[src/rtl/expr_result_unpacker_pkg.sv]
// Shared constants, field layout tables and the field extraction helper
// for the packed 90-bit expression-result bus {y0..y17}.
package expr_res_pkg;

    localparam int Y_W     = 90;
    localparam int OUT_W   = 6;
    localparam int SUM_W   = 10;
    localparam int NFIELDS = 18;
    localparam int IDX_W   = 5;

    localparam logic [IDX_W-1:0] LAST_IDX = 5'd17;

    // Field widths cycle 4,5,6 within each group of three fields.
    localparam logic [2:0] FIELD_W [NFIELDS] = '{
        3'd4, 3'd5, 3'd6, 3'd4, 3'd5, 3'd6,
        3'd4, 3'd5, 3'd6, 3'd4, 3'd5, 3'd6,
        3'd4, 3'd5, 3'd6, 3'd4, 3'd5, 3'd6
    };

    // MSB bit position of each field inside the packed vector.
    localparam logic [6:0] FIELD_MSB [NFIELDS] = '{
        7'd89, 7'd85, 7'd80, 7'd74, 7'd70, 7'd65,
        7'd59, 7'd55, 7'd50, 7'd44, 7'd40, 7'd35,
        7'd29, 7'd25, 7'd20, 7'd14, 7'd10, 7'd5
    };

    // Groups y3-5, y9-11 and y15-17 carry signed results.
    localparam logic FIELD_SIGNED [NFIELDS] = '{
        1'b0, 1'b0, 1'b0, 1'b1, 1'b1, 1'b1,
        1'b0, 1'b0, 1'b0, 1'b1, 1'b1, 1'b1,
        1'b0, 1'b0, 1'b0, 1'b1, 1'b1, 1'b1
    };

    typedef enum logic [0:0] {
        IDLE   = 1'b0,
        STREAM = 1'b1
    } state_t;

    // Pull field idx out of vec and extend it to OUT_W bits by its signedness.
    // Out-of-range indices yield zero.
    function automatic logic [OUT_W-1:0] field_ext(
        input logic [Y_W-1:0]   vec,
        input logic [IDX_W-1:0] idx
    );
        logic [Y_W-1:0]   shifted;
        logic [OUT_W-1:0] raw;
        logic [OUT_W-1:0] upper;
        logic [OUT_W-1:0] res;
        logic             top;
        int               w;
        int               lsb;
        if (idx < 5'd18) begin
            w       = int'(FIELD_W[idx]);
            lsb     = int'(FIELD_MSB[idx]) - w + 1;
            shifted = vec >> lsb;
            upper   = {OUT_W{1'b1}} << w;
            raw     = shifted[OUT_W-1:0] & ~upper;
            top     = |(raw & (6'd1 << (w - 1)));
            res     = (FIELD_SIGNED[idx] && top) ? (raw | upper) : raw;
        end else begin
            w       = 0;
            lsb     = 0;
            shifted = '0;
            upper   = '0;
            raw     = '0;
            top     = 1'b0;
            res     = '0;
        end
        return res;
    endfunction

endpackage

[src/rtl/expr_result_unpacker_if.sv]
// Handshake bundle between the packed-vector producer, the unpacker and
// the per-field consumer.
interface expr_result_unpacker_if;
    import expr_res_pkg::*;

    logic               in_valid;
    logic               in_ready;
    logic [Y_W-1:0]     in_y;
    logic               flush;
    logic               out_valid;
    logic               out_ready;
    logic [IDX_W-1:0]   out_idx;
    logic [OUT_W-1:0]   out_val;
    logic               out_last;
    logic [SUM_W-1:0]   out_sum;

    modport master (
        output in_valid, in_y, flush, out_ready,
        input  in_ready, out_valid, out_idx, out_val, out_last, out_sum
    );

    modport slave (
        input  in_valid, in_y, flush, out_ready,
        output in_ready, out_valid, out_idx, out_val, out_last, out_sum
    );
endinterface

[src/rtl/expr_field_extract.sv]
// Combinational index-to-field mux with per-field extension; also reports
// whether the selected field is signed so callers can widen it further.
module expr_field_extract
    import expr_res_pkg::*;
(
    input  logic [Y_W-1:0]   vec,
    input  logic [IDX_W-1:0] idx,
    output logic [OUT_W-1:0] val,
    output logic             is_signed
);

    // Select the indexed field and extend it.
    always_comb begin
        val = field_ext(vec, idx);
        if (idx < 5'd18) begin
            is_signed = FIELD_SIGNED[idx];
        end else begin
            is_signed = 1'b0;
        end
    end

endmodule

[src/rtl/expr_result_unpacker.sv]
// Accepts one packed result vector per handshake and streams its 18 fields
// one per beat with an inclusive signed running sum. The last beat may
// accept the next vector, so back-to-back vectors stream without a bubble.
module expr_result_unpacker
    import expr_res_pkg::*;
(
    input  logic                  clk,
    input  logic                  rst_n,
    expr_result_unpacker_if.slave bus
);

    state_t             state_r;
    state_t             state_s;
    logic [Y_W-1:0]     hold_r;
    logic [Y_W-1:0]     hold_s;
    logic [IDX_W-1:0]   idx_r;
    logic [IDX_W-1:0]   idx_s;
    logic [SUM_W-1:0]   acc_r;
    logic [SUM_W-1:0]   acc_s;
    logic               out_valid_r;
    logic [OUT_W-1:0]   val_s;
    logic               val_signed_s;
    logic [SUM_W-1:0]   val_wide_s;
    logic [SUM_W-1:0]   sum_s;
    logic               is_last_s;
    logic               beat_s;
    logic               ready_s;
    logic               accept_s;

    expr_field_extract u_extract (
        .vec       (hold_r),
        .idx       (idx_r),
        .val       (val_s),
        .is_signed (val_signed_s)
    );

    // Widen the current field by its own signedness and form the inclusive sum.
    always_comb begin
        if (val_signed_s) begin
            val_wide_s = {{(SUM_W-OUT_W){val_s[OUT_W-1]}}, val_s};
        end else begin
            val_wide_s = {{(SUM_W-OUT_W){1'b0}}, val_s};
        end
        sum_s = acc_r + val_wide_s;
    end

    // Beat, last-field and input-ready qualifiers; flush and reset block accepts.
    always_comb begin
        is_last_s = (idx_r == LAST_IDX);
        beat_s    = (state_r == STREAM) && bus.out_ready;
        if (!rst_n || bus.flush) begin
            ready_s = 1'b0;
        end else if (state_r == IDLE) begin
            ready_s = 1'b1;
        end else begin
            ready_s = beat_s && is_last_s;
        end
        accept_s = bus.in_valid && ready_s;
    end

    // Next-state logic: flush wins over any beat or accept in the same cycle.
    always_comb begin
        state_s = state_r;
        hold_s  = hold_r;
        idx_s   = idx_r;
        acc_s   = acc_r;
        if (bus.flush) begin
            state_s = IDLE;
            hold_s  = '0;
            idx_s   = '0;
            acc_s   = '0;
        end else begin
            case (state_r)
                IDLE: begin
                    if (accept_s) begin
                        state_s = STREAM;
                        hold_s  = bus.in_y;
                        idx_s   = '0;
                        acc_s   = '0;
                    end else begin
                        state_s = IDLE;
                    end
                end
                STREAM: begin
                    if (beat_s && is_last_s) begin
                        idx_s = '0;
                        acc_s = '0;
                        if (accept_s) begin
                            hold_s = bus.in_y;
                        end else begin
                            state_s = IDLE;
                        end
                    end else if (beat_s) begin
                        idx_s = idx_r + 5'd1;
                        acc_s = sum_s;
                    end else begin
                        state_s = STREAM;
                    end
                end
                default: begin
                    state_s = IDLE;
                    idx_s   = '0;
                    acc_s   = '0;
                end
            endcase
        end
    end

    // State, held vector, index and accumulator registers with synchronous reset.
    always_ff @(posedge clk) begin
        if (!rst_n) begin
            state_r     <= IDLE;
            hold_r      <= '0;
            idx_r       <= '0;
            acc_r       <= '0;
            out_valid_r <= 1'b0;
        end else begin
            state_r     <= state_s;
            hold_r      <= hold_s;
            idx_r       <= idx_s;
            acc_r       <= acc_s;
            out_valid_r <= (state_s == STREAM);
        end
    end

    assign bus.in_ready  = ready_s;
    assign bus.out_valid = out_valid_r;
    assign bus.out_idx   = idx_r;
    assign bus.out_val   = val_s;
    assign bus.out_last  = is_last_s;
    assign bus.out_sum   = sum_s;

endmodule

[src/flat_wrapper.sv]
// flat-port wrapper written by rule: the top's interface ports become plain ports
module expr_result_unpacker_flat import expr_res_pkg::*;
  (clk, rst_n, bus_in_valid, bus_in_y, bus_flush, bus_out_ready, bus_in_ready, bus_out_valid, bus_out_idx, bus_out_val, bus_out_last, bus_out_sum);
  expr_result_unpacker_if bus_i ();
  input  logic clk;
  input  logic rst_n;
  input wire logic [$bits(bus_i.in_valid)-1:0] bus_in_valid;
  input wire logic [$bits(bus_i.in_y)-1:0] bus_in_y;
  input wire logic [$bits(bus_i.flush)-1:0] bus_flush;
  input wire logic [$bits(bus_i.out_ready)-1:0] bus_out_ready;
  output wire logic [$bits(bus_i.in_ready)-1:0] bus_in_ready;
  output wire logic [$bits(bus_i.out_valid)-1:0] bus_out_valid;
  output wire logic [$bits(bus_i.out_idx)-1:0] bus_out_idx;
  output wire logic [$bits(bus_i.out_val)-1:0] bus_out_val;
  output wire logic [$bits(bus_i.out_last)-1:0] bus_out_last;
  output wire logic [$bits(bus_i.out_sum)-1:0] bus_out_sum;
  assign bus_i.in_valid = bus_in_valid;
  assign bus_i.in_y = bus_in_y;
  assign bus_i.flush = bus_flush;
  assign bus_i.out_ready = bus_out_ready;
  assign bus_in_ready = bus_i.in_ready;
  assign bus_out_valid = bus_i.out_valid;
  assign bus_out_idx = bus_i.out_idx;
  assign bus_out_val = bus_i.out_val;
  assign bus_out_last = bus_i.out_last;
  assign bus_out_sum = bus_i.out_sum;
  expr_result_unpacker u_core (.clk(clk), .rst_n(rst_n), .bus(bus_i));
endmodule
[config.mk]
export PLATFORM = asap7
export DESIGN_NAME = expr_result_unpacker_flat
export DESIGN_NICKNAME = d
export VERILOG_FILES = /design/src/rtl/expr_result_unpacker_pkg.sv /design/src/rtl/expr_result_unpacker_if.sv /design/src/rtl/expr_field_extract.sv /design/src/rtl/expr_result_unpacker.sv /design/src/flat_wrapper.sv
export SDC_FILE = /design/constraint.sdc
export NUM_CORES = 1
export LEC_CHECK = 0
export ABC_AREA = 0
export BUFFER_PORTS_ARGS = -buffer_cell BUFx2_ASAP7_75t_R
export CELL_PAD_IN_SITES_DETAIL_PLACEMENT = 1
export CELL_PAD_IN_SITES_GLOBAL_PLACEMENT = 1
export CORE_MARGIN = 1.2
export CORE_UTILIZATION = 46
export CORNER = TC
export CTS_BUF_LIST = BUFx8_ASAP7_75t_R BUFx16f_ASAP7_75t_R
export DETAILED_ROUTE_END_ITERATION = 10
export PLACE_DENSITY = 0.89
export SKIP_CTS_REPAIR_TIMING = 1
export SYNTH_ARGS = -nofsm -noshare
export SYNTH_HDL_FRONTEND = slang
export SYNTH_SLANG_ARGS = --single-unit
[constraint.sdc]
# times in ps, capacitances in fF
create_clock -name clk -period 1690 [get_ports clk]
set_input_delay 338 -clock clk [delete_from_list [all_inputs] [get_ports clk]]
set_output_delay 338 -clock clk [all_outputs]
set_load 3 [all_outputs]
Word level (Yosys, flattened, before mapping)
Memories as Yosys holds them, arrays and structs flattened. Index checks and enable logic that the tools add are counted. W data, S select, Z words.

Output and inout port bits: 24. ROM bits: 352. Input bits: 95. Bits in writable memories: 0. Memories: 3. Bits in latches: 0. Logic and storage cells: 63. Bits in registers: 106.

Divide/modulo/power cells: 0. Equal/unequal tests: 4. Multiplexer cells: 26. Shift-type cells: 3. Multiply operators: 0. Reduce and logical (&&, ||, !) cells: 9. Bitwise gates (word level): 7. Order comparisons: 2. $add $sub $neg: 5.

Memories: (no name shown) (depth 32, bits a word 7, read ports 1, clocked after memory_dff 0, wr ports 0, line expr_result_unpacker_pkg.sv:54) `lsb = int'(FIELD_MSB[idx]) - w + 1;`; (no name shown) (depth 32, bits a word 3, read ports 1, clocked after memory_dff 0, wr ports 0, line expr_result_unpacker_pkg.sv:53) `w = int'(FIELD_W[idx]);`; (no name shown) (depth 32, bits a word 1, read ports 1, clocked after memory_dff 0, wr ports 0, line expr_field_extract.sv:16) `is_signed = FIELD_SIGNED[idx];`.

Operator list (count): $mux W90 (2); $pmux W90 S2 (1); $shr A90 B32 Y6 (1); $mux W10 (4); $shl A1 B32 Y6 const A (1); $pmux W10 S2 (1); $mux W5 (3); $mux W7 (2); $and A6 B6 Y6 (2); $mux W6 (2); $add A10 B10 Y10 (1); $pmux W5 S2 (1); $add A8 B2 Y9 const B (1); $sub A7 B3 Y8 (1); $mux W1 (7); $ge A6 B6 Y1 const B (1); $mux W3 (2); $not A5 Y6 (1); $not A6 Y6 (1); $or A6 B6 Y6 (1); $reduce_or A6 Y1 (1); $shl A6 B3 Y6 const A (1); $add A5 B1 Y5 const B (1); $eq A5 B5 Y1 const B (1); other kinds (12) (16).

Longest topological paths before layout
Gate-level depths: netlist of run 1.

Depth in word-level cells: 18. Gate-level depth with buffers: 34. Depth with buffers taken out: 30.

Cells and area by module
Synthesis of run 1 repeated with hierarchy kept, for this count alone.

Cells, all modules: 1344. Area, all modules: 145.231 um^2.

By module, submodules not included: expr_field_extract (area an instance 74.854 um^2, instances 1, seq. area each 0.000 um^2, cells an instance 784); expr_result_unpacker (area an instance 70.378 um^2, instances 1, seq. area each 30.910 um^2, cells an instance 560).

Least setup slack after synthesis of run 1
No wires, ideal clock.

Path kind: reg2out. Start: reg u_core.idx_r[3] (netlist: u_core.bus.out_idx[3]). End: out bus_out_sum[8]. Path slack: 326.6 ps. Data arrival time: 1025.4 ps. Cell stages (with the launch flop): 33. Path buffers: 5. Required time: 1352.0 ps. Cell sequence: DFFHQNx1 > INVx1 > BUFx2 > OR3x1 > OA211x2 > AOI21x1 > AOI22x1 > NOR2x1 > INVx1 > FAx1 > BUFx2 > BUFx2 > BUFx2 > BUFx2 > OA211x2 > OR3x1 > OA211x2 > AO21x1 > AO21x1 > OA211x2 > AOI211x1 > NAND2x2 > MAJx2 > MAJx2 > FAx1 > INVx1 > AO21x1 > AO221x1 > OA211x2 > MAJx2 > OR3x1 > AND2x2 > XNOR2x1.

Word-level cells in the longest chain between the ends: 15. Elaborated cells on any way between the ends: 29. Those cells by class: add/sub (4); order compare (2); shift (3); mux (10); bitwise (5); reduce/logical (2); memory (3).

RTL lines: from (decl) (line expr_result_unpacker.sv:16) `logic [IDX_W-1:0] idx_r;`; from (signal assigned) (line expr_result_unpacker.sv:120) `idx_r <= idx_s;`; $not A5 Y6 (implied by the code) (line expr_result_unpacker_pkg.sv:53, expr_result_unpacker_pkg.sv:54, expr_result_unpacker_pkg.sv:59); $mem_v2 Z32 W7, or another cell as far along; $mux W7 (implied by the code) or $mux W3 (tied branches) (2 in series) (line expr_result_unpacker_pkg.sv:54, expr_result_unpacker_pkg.sv:53); $sub A7 B3 Y8 (line expr_result_unpacker_pkg.sv:54); $add A8 B2 Y9 (line expr_result_unpacker_pkg.sv:54); $shr A90 B32 Y6 (line expr_result_unpacker_pkg.sv:55) `shifted = vec >> lsb;`; $and A6 B6 Y6 (line expr_result_unpacker_pkg.sv:57) `raw = shifted[OUT_W-1:0] & ~upper;`; $and A6 B6 Y6 (line expr_result_unpacker_pkg.sv:58) `top = |(raw & (6'd1 << (w - 1)));`; $reduce_or A6 Y1 (line expr_result_unpacker_pkg.sv:58); $logic_and A1 B1 Y1 (line expr_result_unpacker_pkg.sv:59) `res = (FIELD_SIGNED[idx] && top) ? (raw | upper) : raw;`; $mux W6 (line expr_result_unpacker_pkg.sv:59); $mux W6 (*) (line expr_result_unpacker_pkg.sv:52) `if (idx < 5'd18) begin`; via bus_out_val[0] (line flat_wrapper.sv:14) `output wire logic [$bits(bus_i.out_val)-1:0] bus_out_val;`; $mux W10 (*) (line expr_result_unpacker.sv:39) `if (val_signed_s) begin`; $add A10 B10 Y10 (*) (line expr_result_unpacker.sv:44) `sum_s = acc_r + val_wide_s;`; to (decl) (line flat_wrapper.sv:16) `output wire logic [$bits(bus_i.out_sum)-1:0] bus_out_sum;`.

Mark *: on every way through the listed nets, which the timed path passes. The rest lies on a longest branch. The select of a mux whose other input is x is not followed.

Worst setup path in the final report of run 1
Start: reg u_core.idx_r[0] (netlist: u_core.bus.out_idx[0]). End: out bus_out_sum[8].

Word-level cells in the longest chain between the ends: 15. Elaborated cells on any way between the ends: 29. Those cells by class: add/sub (4); order compare (2); shift (3); mux (10); bitwise (5); reduce/logical (2); memory (3).

RTL lines (line): $not A5 Y6 (implied by the code); $mem_v2 Z32 W7, or another cell as far along; $mux W7 (implied by the code) or $mux W3 (tied branches) (2 in series) (expr_result_unpacker_pkg.sv:54, expr_result_unpacker_pkg.sv:53); $sub A7 B3 Y8 (expr_result_unpacker_pkg.sv:54); $add A8 B2 Y9 (expr_result_unpacker_pkg.sv:54); $shr A90 B32 Y6 (expr_result_unpacker_pkg.sv:55); $and A6 B6 Y6 (expr_result_unpacker_pkg.sv:57); $and A6 B6 Y6 (expr_result_unpacker_pkg.sv:58); $reduce_or A6 Y1 (expr_result_unpacker_pkg.sv:58); $logic_and A1 B1 Y1 (expr_result_unpacker_pkg.sv:59); $mux W6 (expr_result_unpacker_pkg.sv:59); $mux W6 (expr_result_unpacker_pkg.sv:52); $mux W10 (*) (expr_result_unpacker.sv:39); $add A10 B10 Y10 (*) (expr_result_unpacker.sv:44).

Every way passes the cells marked *; elsewhere a longest branch is shown, timed or not. The select of a mux whose other input is x is not followed.

==> flow_metrics.tcl, run 1 <==
set metrics [dict create \
    layout_commonest_cell "OR3x1" \
    firstDrtPassIters 4 \
    vdd_drop_max_mv 0.6731 \
    numClockSinks 106 \
    antenna_left 0 \
    viasPerCell 8.566 \
    die_y_um 19.59 \
    fmax_ghz 0.6163 \
    netlist.area_leader.share 0.2274 \
    synth_compound_area_frac 0.3395 \
    fin_area_um2 143.4 \
    ys_types 43 \
    slew_viol_final 0 \
    vias 12040 \
    drt_iter0_drc 628 \
    synth_comb_area_leader "compound AO/OA/AOI/OAI gates" \
    synth.avg_cell_area_um2 0.1085 \
    status "complete, no violations" \
    max_slew_margin 0.1417 \
    p_leak_nw 149.8 \
    initial_utilization 0.4668 \
    grt_max_degree 184 \
    gp_congestion 0.6111 \
    cts_made_buffers 9 \
    post-route-drc-count 0 \
    worst_slew_pin_slew_ps 274.7 \
    slowest_delay_ps 115 \
    grt_pass1_vias 11110 \
    ys_seq_area_frac 0.2274 \
    hp-class "reg -> reg" \
    syn-num-nets 1352 \
    num_rows 63 \
    grt_pass1_wl_um 5577 \
    die_area_um2 383.8 \
    rsz0062_at_grt "no" \
    core-area_um2 291.2 \
    diodes 0 \
    synth_simple_gate_area_frac 0.2885 \
    finalNetCount 1373 \
    mostFrequentLayoutCells "OR3x1, AO21x1, OA211x2" \
    synthCells 1253 \
    timing.final.crit_period_ps 1623 \
    postPlaceCellArea_um2 140.4 \
    path_class "reg -> out" \
    gr-total-overflow 0 \
    synth_area_um2 135.9 \
    arrival_ps 1285 \
    tns_ps 0 \
    dp.cells 1388 \
    clock_tree.root_cell "BUFx8" \
    worstSkewPairLatency_ps 58 \
    setup-violations-final 0 \
    cts_tree "done" \
    cp_max_fo 98 \
    final_cells 1405 \
    cts_buffer_depth 2 \
    synthAdderAreaFrac 0.01276 \
    cap_violations 0 \
    drive_gt1_frac 0.3284 \
    crit_top_cell "OA211x2" \
    post-dp-hpwl_um 2570 \
    cp_data_required_time_ps 1352 \
    drt_wl_total_um 3620 \
    hold_viol_final 0 \
    synth_xor_area_frac 0.02156 \
    die_x_um 19.59 \
    p_per_area_mw_per_mm2 1163 \
    wl_per_cell_um 2.577 \
    end_kind "primary output" \
    io-pin-count 119 \
    io_buffers 118 \
    startpoint_type "flop" \
    synth_seq_cells 106 \
    period_share 0.9601 \
    area_growth_pct 5.482 \
    holdWs_ps 80.75 \
    htreeDepth 3 \
    grt_util_all_layers 0.1099 \
    synth_warnings 1 \
    fin_skew_ps 3.578 \
    synth.top_cells.by_area "DFFHQNx1, OR3x1, OA211x2" \
    nFillCells 2161 \
    clk_pin_slew_ps 20 \
    worst_path_max_delay_cell "DFFHQNx1" \
    yosys.area.top_type "DFFHQNx1" \
]
-- per-stage QoR --
step,setup WS (ps),utilization,total power [mW]
2_1_floorplan,326.6,-,0.1089
3_3_place_gp,214.0,0.4821,0.1154
3_5_place_dp,188.7,0.4821,0.1158
4_1_cts,120.0,0.4909,0.1670
5_1_grt,41.31,0.4924,0.1712
6_report,67.40,0.4924,0.1668
-- state kept, by name, indices dropped and copies added, names as in the netlist --
register	count
u_core.state_r	1
u_core.bus.out_idx	5
u_core.hold_r	90
u_core.acc_r	10
-- Yosys cell counts, drive strengths merged --
cell,count
AND3,58
AO32,8
NOR2,24
AO31,1
OAI22,1
XOR2,5
OR3,259
OA211,168
OR2,4
AO221,8
AND2,32
AO21,177
OR5,2
BUF,124
OR4,11
FA,4
OA21,30
AOI211,3
INV,125
OA31,3
AOI22,1
OAI21,6
NAND3,2
AOI221,3
AOI21,9
OA33,2
AO22,7
NAND2,37
AND4,6
XNOR2,13
AO211,2
DFFHQN,106
MAJ,7
NOR3,4
OA22,1
-- final timing paths --
path / startpoint / endpoint / slack (ps) / depth (start not counted)
worst max register to register: u_core.bus.out_idx[0] / u_core.acc_r[8] / 473 / 27
worst min-delay path: u_core.hold_r[53] / u_core.hold_r[53] / 81 / 3
worst min register to register: u_core.hold_r[53] / u_core.hold_r[53] / 81 / 3
worst max-delay path: u_core.bus.out_idx[0] / bus_out_sum[8] / 67 / 28
-- layout make-up --
class                      instances  area (um2)  share of cell area
multi-input combinational        898       90.05              0.6280
clock buffer                      13       2.420             0.01688
inverter                         125       5.555             0.03874
tap                              126       3.674             0.02563
clock inverter                     3      0.1312           0.0009152
sequential                       106       30.91              0.2156
timing repair buffer             134       10.64             0.07423
-- layer usage --
metal / vias up / global-route usage / part of all wire / wire, um
M7: - / 0 / 0 / 0
M6: 0 / 0 / 0 / 0
M5: 0 / 0.02544 / 0.027 / 99
M4: 88 / 0.02894 / 0.12 / 424
M3: 930 / 0.2213 / 0.49 / 1774
M2: 6443 / 0.2580 / 0.36 / 1321
M1: 4574 / - / - / -
-- where the power goes --
| part | switching (mW) | internal (mW) |
|---|---|---|
| Sequential | 0.00312 | 0.0773 |
| Combinational | 0.0158 | 0.0172 |
| Clock | 0.0248 | 0.0284 |
| Total | 0.0437 | 0.123 |
-- cell families (layout without fill, tap and decap cells) --
family                     Yosys count  count (layout)
AOI/OAI and AO/OA                  430             430
adders and majority gates           11              11
and+or+nand+nor                    439             439
xor gates and xnor gates            18              18
buffers and inverters              249             275
DFF                                106             106
-- worst max-delay path: cells and delay by family, from the launching register on --
kind / cells / cell delay, ps
AOI/OAI and AO/OA: 12 / 462
xor gates and xnor gates: 1 / 19
adders and majority gates: 5 / 219
buffers and inverters: 5 / 186
and+or+nand+nor: 5 / 146
DFF: 1 / 115
(Power assumes the default switching activity.)
==> run 2, diff against run 1 <==
- CORE_UTILIZATION: 46 -> 42
- PLACE_DENSITY: 0.89 -> not set
- PLACE_DENSITY_LB_ADDON: not set -> 0.1
- clock period: 1690 -> 1320 ps (I/O delays scaled with it)
==> run 2 against run 1 <==
- setup slack got worse by 46 ps
- global-route usage decreased by 0.17 points
- critical path depth increased by 3
- cell count increased by 5.7%
- largest cell class unchanged
==> flow_metrics.tcl, run 2 (same netlist as run 1, synthesis figures left out) <==
set metrics [dict create \
    grt_pass1_wl_um 5834 \
    diodes 0 \
    sw_frac_of_total 0.2789 \
    r2r_end "u_core.acc_r[8]" \
    tns_ps 0 \
    numClockSinks 106 \
    p_per_area_mw_per_mm2 1375 \
    wl_per_cell_um 2.681 \
    postPlaceCellArea_um2 143.1 \
    post-route-drc-count 0 \
    arrival_ps 1035 \
    layout_commonest_cell "OR3x1" \
    viasPerCell 8.335 \
    reg2reg_depth 31 \
    timing.final.crit_period_ps 1299 \
    drt_wl_total_um 3982 \
    grt_pass1_vias 11020 \
    gr-total-overflow 0 \
    mostFrequentLayoutCells "OR3x1, AO21x1, OA211x2" \
    slew_viol_final 0 \
    io_buffers 118 \
    nFillCells 2279 \
    io-pin-count 119 \
    hold_viol_final 0 \
    setup-violations-final 0 \
    p_leak_nw 171.0 \
    crit_top_cell "OA211x2" \
    regMostFlops "u_core.hold_r" \
    antenna_left 0 \
    end_kind "primary output" \
    firstDrtPassIters 4 \
    vdd_drop_max_mv 0.6176 \
    p_comb_frac 0.219 \
    fin_area_um2 152.1 \
    startpoint_type "flop" \
    cts_made_buffers 9 \
    min_path_cells 3 \
    drt_iter0_drc 403 \
    fin_skew_ps 4.101 \
    hp-class "reg -> reg" \
    gp_congestion 0.5873 \
    die_y_um 20.39 \
    area_growth_pct 11.93 \
    cp_data_required_time_ps 1056 \
    period_share 0.9839 \
    finalNetCount 1447 \
    grt_max_degree 184 \
    initial_utilization 0.4255 \
    die_area_um2 415.8 \
    grt_util_all_layers 0.1082 \
    power.internal_uw 150.7 \
    p_switching_uw 58.34 \
    cp_max_fo 31 \
    r2r_start "u_core.bus.out_idx[1]" \
    clk_pin_slew_ps 20 \
    status "complete, no violations" \
    worstSkewPairLatency_ps 59 \
    die_x_um 20.39 \
    max_slew_margin 0.3626 \
    cts_buffer_depth 2 \
    cp_num_buf_inv 6 \
    pwr-share-clk 0.289 \
    htreeDepth 3 \
    largest_reg_flops 90 \
    worst_slew_pin_slew_ps 204.0 \
    cts_tree "done" \
    clock_tree.root_cell "BUFx8" \
    path_class "reg -> out" \
    r2r_setup_slack_ps 330 \
    min_from "u_core.hold_r[0]" \
    post-dp-hpwl_um 2716 \
    hold_end "u_core.hold_r[0]" \
    critPathTopFamily "compound AO/OA/AOI/OAI gates" \
    num_rows 66 \
    power.share.sequential 0.492 \
    vias 12380 \
    core-area_um2 319.5 \
    worst_path_max_delay_cell "DFFHQNx2" \
    cap_violations 0 \
    fmax_ghz 0.7700 \
    slowest_delay_ps 76 \
    drive_gt1_frac 0.3673 \
]
## run 2: cell types whose count changed in the layout (fill, tap and decap cells not counted), sizes merged
cell / before / now
INV: 128 / 133
XNOR2: 13 / 14
XOR2: 5 / 6
BUF: 147 / 214
## run 2: how the worst max path moves through the flow
stage                           to             startpoint  cells past startpoint  slack (ps)
global placement    bus_out_sum[8]  u_core.bus.out_idx[1]                     30          13
global route        bus_out_sum[8]  u_core.bus.out_idx[1]                     31          -9
CTS                 bus_out_sum[8]  u_core.bus.out_idx[1]                     30         -69
floorplan           bus_out_sum[8]  u_core.bus.out_idx[3]                     32          31
detailed placement  bus_out_sum[8]  u_core.bus.out_idx[1]                     30         0.2
finish              bus_out_sum[8]  u_core.bus.out_idx[1]                     31          21
## run 2: worst min-delay path, cell delays in order, from the launching register on
cell and delay [ps]:
DFFHQNx1 51, OR3x1 17, INVx1 7, AO21x1 17
## run 2: power by group through the flow
stage / clock network, mW / logic (mW) / registers, mW
floorplan: 0 / 0.0341 / 0.105
global placement: 0 / 0.0427 / 0.107
detailed placement: 0 / 0.0428 / 0.107
CTS: 0.0621 / 0.0429 / 0.103
global route: 0.0648 / 0.0477 / 0.103
finish: 0.0605 / 0.0458 / 0.103
## run 2: per-layer routing
metal / global-route usage / routed length, um / vias to the layer above
M4: 0.02560 / 345 / 85
M7: 0 / 0 / -
M3: 0.2091 / 1879 / 781
M6: 0 / 0 / 0
M1: - / - / 4721
M2: 0.2714 / 1672 / 6790
M5: 0.01951 / 84 / 0
## run 2: metrics by stage
| step | setup WS [ps] | util | cells | hold WS, ps | total power, mW |
|---|---|---|---|---|---|
| 5_1_grt | -9.479 | 0.4762 | 1485 | 81.72 | 0.2155 |
| 6_report | 21.32 | 0.4762 | 1485 | 77.59 | 0.2092 |
| 2_1_floorplan | 30.61 | - | 1253 | 75.30 | 0.1394 |
| 3_5_place_dp | 0.2234 | 0.4479 | 1419 | 78.06 | 0.1493 |
| 3_3_place_gp | 12.70 | 0.4479 | 1419 | 78.19 | 0.1492 |
| 4_1_cts | -69.01 | 0.4547 | 1435 | 77.83 | 0.2079 |
## run 2: area by class of cell
cell class	count	area (um2)	share of cell area
Inverter	125	5.759	0.03785
Timing Repair Buffer	204	18.75	0.1232
Multi-Input combinational cell	900	90.47	0.5946
Clock inverter	6	0.4082	0.002683
Clock buffer	10	1.750	0.01150
Sequential cell	106	30.92	0.2033
Timing Repair inverter	2	0.2333	0.001533
Tap cell	132	3.849	0.02530
==> run 3, diff against run 2 <==
- CTS_CLUSTER_DIAMETER: not set -> 25
- MAX_ROUTING_LAYER: not set -> M5
==> run 3 against run 2 <==
- cell area fell by 2.3%
- utilization down 1.1 points
- sequential power hardly changed
- sequential share of layout area rose by 0.47 points
- sequential cell count unchanged
- clock skew grew 0.32 ps
- global-route usage rose by 3.2 points
- combinational power down 3%
- critical path type unchanged
==> flow_metrics.tcl, run 3 (same netlist as run 1, synthesis figures left out) <==
set metrics [dict create \
    post-dp-hpwl_um 2703 \
    r2r_end "u_core.acc_r[8]" \
    die_area_um2 415.8 \
    cts_buffer_depth 2 \
    largest_reg_flops 90 \
    grt_pass1_wl_um 5817 \
    cp_num_buf_inv 7 \
    clk_pin_slew_ps 19 \
    p_leak_nw 162.3 \
    arrival_ps 1034 \
    htreeDepth 3 \
    finalNetCount 1424 \
    cp_max_fo 30 \
    timing.final.crit_period_ps 1298 \
    grt_util_all_layers 0.1404 \
    max_slew_margin 0.3519 \
    setup-violations-final 0 \
    min_path_cells 3 \
    period_share 0.9830 \
    wl_per_cell_um 2.624 \
    layout_commonest_cell "OR3x1" \
    ff_latch_area_um2 30.92 \
    slew_viol_final 0 \
    gp_congestion 0.6520 \
    end_kind "primary output" \
    total_power_uw 208.1 \
    num_rows 66 \
    r2r_start "u_core.bus.out_idx[2]" \
    firstDrtPassIters 4 \
    io-pin-count 119 \
    drt_wl_total_um 3837 \
    p_per_area_mw_per_mm2 1400 \
    cap_violations 0 \
    worstSkewPairLatency_ps 59 \
    fin_skew_ps 4.422 \
    cp_data_required_time_ps 1056 \
    mostFrequentLayoutCells "OR3x1, AO21x1, OA211x2" \
    io_buffers 118 \
    vias 12080 \
    post-route-drc-count 0 \
    nFillCells 2303 \
    grt_pass1_vias 10950 \
    worst_slew_pin_slew_ps 207.4 \
    crit_top_cell "OA211x2" \
    die_y_um 20.39 \
    numClockSinks 106 \
    area_growth_pct 9.375 \
    fmax_ghz 0.7707 \
    min_from "u_core.hold_r[0]" \
    cts_made_buffers 9 \
    core-area_um2 319.5 \
    die_x_um 20.39 \
    reg2reg_depth 30 \
    vdd_drop_max_mv 0.6015 \
    holdWs_ps 79.15 \
    hold_viol_final 0 \
    initial_utilization 0.4255 \
    path_class "reg -> out" \
    diodes 0 \
    cts_tree "done" \
    regMostFlops "u_core.hold_r" \
    grt_max_degree 184 \
    hold_end "u_core.hold_r[0]" \
    viasPerCell 8.262 \
    multiInputGateArea_um2 90.08 \
    startpoint_type "flop" \
    drive_gt1_frac 0.3586 \
    worst_path_max_delay_cell "DFFHQNx1" \
    r2r_setup_slack_ps 351 \
    drt_iter0_drc 424 \
    status "complete, no violations" \
    antenna_left 0 \
    clock_tree.root_cell "BUFx8" \
    gr-total-overflow 0 \
    slowest_delay_ps 65 \
    critPathTopFamily "compound AO/OA/AOI/OAI gates" \
    hp-class "reg -> reg" \
]
[run 3: changes by cell type in the layout (fill, tap and decap cells not counted), sizes merged]
| cell | previous run | this run |
|---|---|---|
| BUF | 214 | 194 |
| INV | 133 | 132 |
| XNOR2 | 14 | 13 |
| XOR2 | 6 | 5 |
[run 3: worst max-delay path by stage]
stage	from	endpoint	slack (ps)	cells past startpoint
2_1_floorplan	u_core.bus.out_idx[3]	bus_out_sum[8]	31	32
3_3_place_gp	u_core.bus.out_idx[1]	bus_out_sum[8]	14	30
3_5_place_dp	u_core.bus.out_idx[1]	bus_out_sum[8]	0.8	30
4_1_cts	u_core.bus.out_idx[1]	bus_out_sum[8]	-68	30
5_1_grt	u_core.bus.out_idx[3]	bus_out_sum[8]	-18	31
6_report	u_core.bus.out_idx[2]	bus_out_sum[8]	22	31
[run 3: tightest hold or removal path, cell delays in order (launching register included)]
cell,delay (ps)
DFFHQNx1,53
OR3x1,17
INVx1,7
AO21x1,17
[run 3: metal layers]
layer  GRT usage  routed length, um
M7             -                  0
M6             -                  0
M5       0.02441                 93
M4       0.01892                274
M3        0.2082               1816
M2        0.2722               1652
[run 3: metrics by stage]
stage          instances  utilization  TNS [ps]  instance area (um2)  setup slack, ps
2_1_floorplan       1253            -         0                135.9            30.61
3_3_place_gp        1420       0.4480         0                143.1            14.18
3_5_place_dp        1420       0.4480         0                143.1           0.8479
4_1_cts             1436       0.4548    -142.9                145.3           -68.28
5_1_grt             1462       0.4654    -24.53                148.7           -17.83
6_report            1462       0.4654         0                148.7            22.43
[run 3: layout make-up]
cell class | count | share of cell area
Tap cell | 132 | 0.02589
Timing Repair Buffer | 184 | 0.1066
Clock inverter | 6 | 0.002746
Timing Repair inverter | 1 | 0.0005884
Multi-Input combinational cell | 898 | 0.6059
Clock buffer | 10 | 0.01177
Sequential cell | 106 | 0.2080
Inverter | 125 | 0.03854
[run 3: report_power, final]
group / total (mW) / internal [mW] / switching, mW
sequential: 0.103 / 0.0988 / 0.00399
combinational: 0.0444 / 0.0235 / 0.0208
clock: 0.0608 / 0.0274 / 0.0334
